[src/rtl/pu_feeder_if.sv]
// rtl/pu_feeder_if.sv - pixel stream handshake bundle feeding pu_feeder
// Purpose : valid/ready pixel stream from the AXI read path into the feeder.
// Signals : s_valid  word valid (source -> feeder)
//           s_data   pixel word (source -> feeder)
//           s_ready  feeder accepts word this cycle (feeder -> source)
// Modports: master = stream source, slave = feeder side.
interface pu_feeder_if #(
  parameter int data_width = 16
) ();
  logic                  s_valid;
  logic [data_width-1:0] s_data;
  logic                  s_ready;

  modport master (output s_valid, output s_data, input s_ready);
  modport slave  (input s_valid, input s_data, output s_ready);
endinterface

[src/rtl/pu_feeder.sv]
// rtl/pu_feeder.sv - round sequencer loading pixel words into the PU1 register file
// Purpose : accepts pixel words and writes them into the PU's 25-entry new-data
//           register file. Round 0 loads a full window, later rounds load one
//           new kernel column. Pulses start per round and done after the last.
// Ports   : clk, nrst (sync active-low), go, num_rounds[5:0]
//           s_in (pu_feeder_if.slave: s_valid, s_data, s_ready)
//           new1, adrs_in1, adrs_in2, wr_ctrl_g   register-file write port
//           start, round[5:0]                      per-round handshake to PU
//           busy, done                             job status
//           stall_cnt[15:0]                        only with PU_FEEDER_STALL_CNT_EN
// Config  : PU_FEEDER_STALL_CNT_EN adds a saturating count of LOAD cycles with
//           s_valid low, cleared by reset and on an accepted go.
module pu_feeder #(
  parameter int data_width  = 16,
  parameter int weight_size = 25,
  parameter int address_num = 5,
  parameter int reg_num     = 20,
  parameter int kw          = 5,
  parameter int pu_lat      = 4
) (
  input  logic                   clk,
  input  logic                   nrst,
  input  logic                   go,
  input  logic [5:0]             num_rounds,
  pu_feeder_if.slave             s_in,
  output logic [data_width-1:0]  new1,
  output logic [address_num-1:0] adrs_in1,
  output logic [address_num-1:0] adrs_in2,
  output logic                   wr_ctrl_g,
  output logic                   start,
  output logic [5:0]             round,
  output logic                   busy,
  output logic                   done
`ifdef PU_FEEDER_STALL_CNT_EN
  ,
  output logic [15:0]            stall_cnt
`endif
);

  typedef enum logic [1:0] {IDLE, LOAD, FIRE, WAIT} state_t;

  localparam logic [address_num-1:0] LAST_FULL = address_num'(weight_size - 1);
  localparam logic [address_num-1:0] LAST_COL  = address_num'(weight_size - reg_num - 1);
  localparam logic [address_num-1:0] K_LAST    = address_num'(kw - 1);
  localparam logic [address_num-1:0] KW_A      = address_num'(kw);
  localparam logic [7:0]             WAIT_LAST = 8'(pu_lat);

  state_t                 state_q, state_d;
  logic [5:0]             round_q, round_d;
  logic [5:0]             nr_q, nr_d;
  logic [address_num-1:0] idx_q, idx_d;    // words accepted in this round
  logic [address_num-1:0] k_q, k_d;        // word position inside the current column
  logic [address_num-1:0] base_q, base_d;  // first address of the current column
  logic [address_num-1:0] col_q, col_d;    // column replaced by rounds > 0
  logic [7:0]             wcnt_q, wcnt_d;
  logic                   wr_q, wr_d;
  logic [data_width-1:0]  new1_q, new1_d;
  logic [address_num-1:0] a1_q, a1_d;
  logic [address_num-1:0] a2_q, a2_d;
  logic                   start_q, start_d;
  logic                   done_q, done_d;
  logic [address_num-1:0] col_nxt;
  logic                   beat;

  assign s_in.s_ready = (state_q == LOAD);
  assign beat         = s_in.s_valid && (state_q == LOAD);

  always_comb begin
    state_d = state_q;
    round_d = round_q;
    nr_d    = nr_q;
    idx_d   = idx_q;
    k_d     = k_q;
    base_d  = base_q;
    col_d   = col_q;
    wcnt_d  = wcnt_q;
    wr_d    = 1'b0;
    new1_d  = new1_q;
    a1_d    = a1_q;
    a2_d    = a2_q;
    start_d = 1'b0;
    done_d  = 1'b0;
    col_nxt = '0;
    case (state_q)
      IDLE: begin
        if (go) begin
          state_d = LOAD;
          nr_d    = (num_rounds == 6'd0) ? 6'd1 : num_rounds;
          round_d = '0;
          idx_d   = '0;
          k_d     = '0;
          base_d  = '0;
          col_d   = '0;
        end
      end
      LOAD: begin
        if (beat) begin
          wr_d   = 1'b1;
          new1_d = s_in.s_data;
          a1_d   = base_q + k_q;
          a2_d   = base_q;
          idx_d  = idx_q + 1'b1;
          // Round 0 walks every column; later rounds stay on one column.
          if (k_q == K_LAST) begin
            k_d = '0;
            if (round_q == 6'd0) begin
              base_d = base_q + KW_A;
            end
          end else begin
            k_d = k_q + 1'b1;
          end
          if (idx_q == ((round_q == 6'd0) ? LAST_FULL : LAST_COL)) begin
            state_d = FIRE;
            idx_d   = '0;
          end
        end
      end
      FIRE: begin
        // Registered, so start lands one cycle after the last write strobe.
        start_d = 1'b1;
        wcnt_d  = '0;
        state_d = WAIT;
      end
      WAIT: begin
        // The start cycle is wcnt 0; pu_lat further cycles follow it.
        if (wcnt_q == WAIT_LAST) begin
          if (round_q < (nr_q - 6'd1)) begin
            col_nxt = (round_q == 6'd0) ? '0 :
                      ((col_q == K_LAST) ? '0 : col_q + 1'b1);
            col_d   = col_nxt;
            base_d  = address_num'(col_nxt * kw);
            k_d     = '0;
            round_d = round_q + 6'd1;
            state_d = LOAD;
          end else begin
            round_d = '0;
            done_d  = 1'b1;
            state_d = IDLE;
          end
        end else begin
          wcnt_d = wcnt_q + 8'd1;
        end
      end
      default: state_d = IDLE;
    endcase
  end

  always_ff @(posedge clk) begin
    if (!nrst) begin
      state_q <= IDLE;
      round_q <= '0;
      nr_q    <= '0;
      idx_q   <= '0;
      k_q     <= '0;
      base_q  <= '0;
      col_q   <= '0;
      wcnt_q  <= '0;
      wr_q    <= 1'b0;
      new1_q  <= '0;
      a1_q    <= '0;
      a2_q    <= '0;
      start_q <= 1'b0;
      done_q  <= 1'b0;
    end else begin
      state_q <= state_d;
      round_q <= round_d;
      nr_q    <= nr_d;
      idx_q   <= idx_d;
      k_q     <= k_d;
      base_q  <= base_d;
      col_q   <= col_d;
      wcnt_q  <= wcnt_d;
      wr_q    <= wr_d;
      new1_q  <= new1_d;
      a1_q    <= a1_d;
      a2_q    <= a2_d;
      start_q <= start_d;
      done_q  <= done_d;
    end
  end

`ifdef PU_FEEDER_STALL_CNT_EN
  logic [15:0] stall_q, stall_d;

  always_comb begin
    stall_d = stall_q;
    if (state_q == IDLE && go) begin
      stall_d = '0;
    end else if (state_q == LOAD && !s_in.s_valid && stall_q != 16'hFFFF) begin
      stall_d = stall_q + 16'd1;
    end
  end

  always_ff @(posedge clk) begin
    if (!nrst) begin
      stall_q <= '0;
    end else begin
      stall_q <= stall_d;
    end
  end

  assign stall_cnt = stall_q;
`endif

  assign new1      = new1_q;
  assign adrs_in1  = a1_q;
  assign adrs_in2  = a2_q;
  assign wr_ctrl_g = wr_q;
  assign start     = start_q;
  assign round     = round_q;
  assign busy      = (state_q != IDLE);
  assign done      = done_q;

endmodule
[src/flat_wrapper.sv]
// flat-port wrapper written by rule: the top's interface ports become plain ports
module pu_feeder_flat 
#(
  parameter int data_width  = 16,
  parameter int weight_size = 25,
  parameter int address_num = 5,
  parameter int reg_num     = 20,
  parameter int kw          = 5,
  parameter int pu_lat      = 4
)
  (clk, nrst, go, num_rounds, new1, adrs_in1, adrs_in2, wr_ctrl_g, start, round, busy, done, s_in_s_valid, s_in_s_data, s_in_s_ready);
  pu_feeder_if #(.data_width(data_width)) s_in_i ();
  input  logic clk;
  input  logic nrst;
  input  logic go;
  input  logic [5:0] num_rounds;
  output logic [data_width-1:0] new1;
  output logic [address_num-1:0] adrs_in1;
  output logic [address_num-1:0] adrs_in2;
  output logic wr_ctrl_g;
  output logic start;
  output logic [5:0] round;
  output logic busy;
  output logic done;
  input wire logic [$bits(s_in_i.s_valid)-1:0] s_in_s_valid;
  input wire logic [$bits(s_in_i.s_data)-1:0] s_in_s_data;
  output wire logic [$bits(s_in_i.s_ready)-1:0] s_in_s_ready;
  assign s_in_i.s_valid = s_in_s_valid;
  assign s_in_i.s_data = s_in_s_data;
  assign s_in_s_ready = s_in_i.s_ready;
  pu_feeder #(.data_width(data_width), .weight_size(weight_size), .address_num(address_num), .reg_num(reg_num), .kw(kw), .pu_lat(pu_lat)) u_core (.clk(clk), .nrst(nrst), .go(go), .num_rounds(num_rounds), .s_in(s_in_i), .new1(new1), .adrs_in1(adrs_in1), .adrs_in2(adrs_in2), .wr_ctrl_g(wr_ctrl_g), .start(start), .round(round), .busy(busy), .done(done));
endmodule
[config.mk]
export PLATFORM = asap7
export DESIGN_NAME = pu_feeder_flat
export DESIGN_NICKNAME = d
export VERILOG_FILES = /design/src/rtl/pu_feeder_if.sv /design/src/rtl/pu_feeder.sv /design/src/flat_wrapper.sv
export SDC_FILE = /design/constraint.sdc
export NUM_CORES = 1
export LEC_CHECK = 0
export BUFFER_PORTS_ARGS = -buffer_cell BUFx2_ASAP7_75t_R
export CORE_MARGIN = 2
export CORE_UTILIZATION = 50
export CORNER = TC
export DETAILED_ROUTE_END_ITERATION = 12
export GPL_TIMING_DRIVEN = 0
export HOLD_SLACK_MARGIN = 2.0
export MAX_ROUTING_LAYER = M5
export PLACE_DENSITY = 0.76
export SLEW_MARGIN = 20
export SYNTH_ARGS = -nofsm -noshare
export SYNTH_HDL_FRONTEND = slang
export SYNTH_SLANG_ARGS = --single-unit
export TNS_END_PERCENT = 1
[constraint.sdc]
# times in ps, capacitances in fF
create_clock -name clk -period 671 [get_ports clk]
set_clock_uncertainty 20 [all_clocks]
set_input_delay 67.1 -clock clk [delete_from_list [all_inputs] [get_ports clk]]
set_output_delay 67.1 -clock clk [all_outputs]
set_load 1 [all_outputs]
==> impl_metrics.py <==
metrics = {
    "run_status": {
        "outcome": "completed",
    },
    "cts": {
        "clk_transition_reported_paths_ps": 26,
        "clk_latency_ps": 65,
        "cts-root-buf": "BUFx4_ASAP7_75t_R",
        "tritoncts.num_buffers": 9,
        "tritoncts_num_sinks": 71,
        "h-tree-depth": 3,
        "hold_buffers": 0,
        "tritoncts": "built",
        "clock_tree.buffer_depth": 2,
        "number_of_buffers_inserted_to_repair_setup_after_cts": 0,
        "post_cts_resized": 0,
    },
    "setup_path": {
        "critical_path_cell_count": 5,
        "worst_path_largest_cell_delay_ps": 56,
        "worst-r2r-setup-slack_ps": 299,
        "critPathMaxFanout": 10,
        "timing.reg2reg.worst_path_depth": 8,
        "slowest_stage_cell_cp": "DFFHQNx1_ASAP7_75t_R",
        "timing.critical_path.required_ps": 584,
        "timing.critical_path.arrival_ps": 306,
        "path_cells": "BUFx6f > INVx1 > NAND2x1 > INVx1 > BUFx2",
        "r2r-end": "u_core.base_q[4]",
        "worst_setup_path_startpoint": "u_core.state_q[0]",
        "worst_setup_path_start_kind": "register",
        "critical_path.most_common_cell": "INVx1_ASAP7_75t_R",
        "worst-path-buf-inv": 4,
        "reg2reg_from": "u_core.wcnt_q[3]",
        "crit_end": "s_in_s_ready",
        "critPathCaptureType": "output port",
        "crit_type": "register to output port",
        "kind_of_cell_adding_the_most_delay_to_the_critical_path": "buffers and inverters",
    },
    "cells_and_area": {
        "postLayoutCellArea_sq_um": 67.5,
        "layout-drive-gt1-share_pct": 44.5,
        "flow.area_growth_from_synthesis_pct": 16.0,
        "nets_finish": 577,
        "seq_area_sq_um": 20.7,
        "nFillCells": 607,
        "antenna_cells": 0,
        "area_of_combinational_cells_with_multiple_inputs_sq_um": 32.4,
    },
    "timing": {
        "final.period_utilization_pct": 58.6,
        "finalCriticalPeriod_ps": 393,
        "setup_slack_ps": 278,
        "slew_viol_final": 0,
        "rsz_0062_raised_after_global_routing": "false",
        "setup_tns_ps": 0,
        "achievable-frequency_ghz": 2.54,
        "worst-slew-pin-transition_ps": 79.8,
        "timing_hold_violations_final": 0,
        "setup_viol": 0,
        "slew_headroom_pct": 75.1,
    },
    "die": {
        "die_x_um": 14.8,
        "dieArea_sq_um": 219,
        "num_io_pins": 63,
        "floorplan_core_area_sq_um": 113,
        "initial_core_util_pct": 51.7,
        "row_count": 39,
        "dieHeight_um": 14.8,
    },
    "placed_design": {
        "placed_cell_area_sq_um": 65.0,
        "number_of_input_and_output_port_buffers_inserted": 62,
        "dp_hpwl_um": 925,
        "placement.setup.worst_slack_ps": 305,
        "globalplace.congestion": 0.621,
    },
    "logic_synthesis": {
        "combinational_family_with_the_most_area_after_synthesis": "simple AND/OR/NAND/NOR gates",
        "synth_compound_gate_area_share_pct": 23.8,
        "ys_dominant_reg_cell": "DFFHQNx1_ASAP7_75t_R",
        "synth_sequential_area_ratio_pct": 35.6,
        "netlist-cell-type-count": 39,
        "xor_and_xnor_fraction_of_the_mapped_netlist_area_pct": 4.16,
        "netlist_area_sq_um": 58.2,
        "total_nets_after_synthesis": 504,
        "share_of_synthesized_cell_area_in_and_or_nand_and_nor_gates_pct": 26.2,
        "yosys_register_bits": 71,
        "synth.yosys.warnings": 1,
        "syn-instance-count": 475,
        "synth_adder_area_share_pct": 1.53,
        "avgSynthCellArea_sq_um": 0.123,
        "synthArstFlopShare_pct": 0,
    },
    "global_route": {
        "first_global_vias": 4175,
        "grt_pass1_wl_mm": 1.96,
        "grt_overflow_total": 0,
        "grt_max_degree": 14,
        "globalRoutem3Util_pct": 13.1,
        "m2_usage_grt_pct": 15.9,
        "grt_most_used_layer": "M2",
        "groute.usage.overall_pct": 9.02,
        "grt.m4_usage_pct": 2.34,
    },
    "pwr": {
        "p_leak_nw": 64.8,
        "power.density_cell_area_nw_per_um2": 5450,
        "internal_dissipation_mw": 0.262,
        "seqPwrFrac_pct": 39.6,
        "switching_power_mw": 0.106,
        "worst_ir_drop_on_vdd_mv": 3.11,
        "proportion_of_power_drawn_by_the_clock_network_pct": 32.3,
        "comb_power_share_pct": 28.1,
        "power.switching_fraction_pct": 28.8,
    },
    "job": {
        "maxCapViolations": 0,
    },
    "routing": {
        "per_cell_via_count_in_the_routed_design": 7.01,
        "ant_nets": 0,
        "drcViolationCount": 0,
        "drt_wl_total_mm": 1.22,
        "drt_pass1_iterations": 3,
        "first_iter_violations": 111,
        "routed_wire_length_per_instance_um": 1.94,
        "dr_total_vias": 4425,
    },
    "worst_hold_path": {
        "worstHoldPathType": "primary input to register",
        "worstHoldPathCells": 2,
    },
}
[flip-flops by register name, indices dropped and copies added, names as in the netlist]
signal	count
u_core.base_q	5
u_core.col_q	5
u_core.adrs_in1	5
u_core.state_q	2
u_core.adrs_in2	5
u_core.nr_q	6
u_core.done	1
u_core.idx_q	5
u_core.round	6
u_core.new1	16
u_core.wr_ctrl_g	1
u_core.start	1
u_core.k_q	5
u_core.wcnt_q	8
[how the worst min path moves through the flow]
stage / start / end / slack [ps]
2_1_floorplan: u_core.wcnt_q[7] / u_core.wcnt_q[7] / 46
3_3_place_gp: u_core.wcnt_q[7] / u_core.wcnt_q[7] / 50
3_5_place_dp: u_core.wcnt_q[7] / u_core.wcnt_q[7] / 50
4_1_cts: s_in_s_data[4] / u_core.new1[4] / 10
5_1_grt: s_in_s_data[3] / u_core.new1[3] / 6
6_report: s_in_s_data[4] / u_core.new1[4] / 11
[layer usage]
metal | vias up | routed length [um]
M3 | 260 | 565
M6 | 0 | 0
M1 | 1761 | -
M7 | - | 0
M4 | 41 | 119
M2 | 2363 | 492
M5 | 0 | 46
[power groups by stage]
stage / sequential (mW) / clock, mW / combinational, mW
2_1_floorplan: 0.150 / 0 / 0.0845
3_3_place_gp: 0.151 / 0 / 0.102
3_5_place_dp: 0.151 / 0 / 0.103
4_1_cts: 0.146 / 0.119 / 0.103
5_1_grt: 0.146 / 0.124 / 0.108
6_report: 0.146 / 0.119 / 0.103
[final cells by class]
| class | count | share of cell area [%] |
|---|---|---|
| Multi-Input combinational cell | 309 | 48.0 |
| Clock inverter | 3 | 0.432 |
| Timing Repair Buffer | 62 | 6.70 |
| Clock buffer | 13 | 3.26 |
| Sequential cell | 71 | 30.7 |
| Inverter | 70 | 4.54 |
| Buffer | 25 | 3.05 |
| Tap cell | 78 | 3.37 |
[logic make-up after synthesis]
group,count (synthesis)
and+or+nand+nor,165
AOI/OAI and AO/OA,124
DFF,71
buffers and inverters,95
xor gates and xnor gates,15
adders and majority gates,5
[cells in the mapped netlist (2+ instances only)]
library cell           n  area, sq um
AND2x2_ASAP7_75t_R    25         2.19
AND3x1_ASAP7_75t_R    25         2.19
AND4x1_ASAP7_75t_R     9        0.919
AND5x1_ASAP7_75t_R     5        0.583
AO211x2_ASAP7_75t_R    2        0.467
AO21x1_ASAP7_75t_R    34         2.97
AO32x1_ASAP7_75t_R     6        0.700
AOI211x1_ASAP7_75t_R   3        0.525
AOI21x1_ASAP7_75t_R   10         1.17
BUFx2_ASAP7_75t_R     21         1.53
BUFx6f_ASAP7_75t_R     3        0.437
DFFHQNx1_ASAP7_75t_R  71         20.7
FAx1_ASAP7_75t_R       3        0.612
INVx1_ASAP7_75t_R     70         3.06
NAND2x1_ASAP7_75t_R   25         2.19
NOR2x1_ASAP7_75t_R    11        0.962
OA211x2_ASAP7_75t_R   42         4.90
OA21x2_ASAP7_75t_R    19         1.94
OAI21x1_ASAP7_75t_R    3        0.350
OR2x2_ASAP7_75t_R     30         2.62
OR2x4_ASAP7_75t_R      2        0.233
OR3x1_ASAP7_75t_R     24         2.10
OR4x1_ASAP7_75t_R      4        0.408
XNOR2x2_ASAP7_75t_R   11         1.76
XOR2x2_ASAP7_75t_R     3        0.481
[placed cells by master (no fill, tap or decap), drive strengths merged]
cell      n
BUF     100
INV      73
DFFHQN   71
OA211    42
AO21     35
OR2      32
NAND2    25
AND2     25
AND3     25
OR3      24
OA21     19
NOR2     12
XNOR2    12
AOI21    10
AND4     10
AO32      6
AND5      6
OR4       4
AOI211    3
XOR2      3
OAI21     3
FA        3
AO211     2
MAJ       2
OA22      1
NOR3      1
AO221     1
OA31      1
OR5       1
AOI221    1
[worst reg2reg max path: stages, from the launching register on]
cell and delay [ps]:
DFFHQNx1_ASAP7_75t_R 73, AND4x1_ASAP7_75t_R 44, AND5x2_ASAP7_75t_R 52, OA21x2_ASAP7_75t_R 28
OA31x2_ASAP7_75t_R 33, AND3x1_ASAP7_75t_R 29, BUFx6f_ASAP7_75t_R 22, AND5x1_ASAP7_75t_R 42
AO21x2_ASAP7_75t_R 18
[per-stage QoR]
stage	instances	total power [mW]	util [%]	hold slack, ps
floorplan	475	0.235	-	46.3
global placement	615	0.253	57.7	49.9
detailed placement	615	0.254	57.7	50.0
CTS	631	0.368	59.9	10.4
global route	631	0.378	59.9	6.44
finish	631	0.368	59.9	11.1
Note: power is estimated with default switching activity, not from simulation.
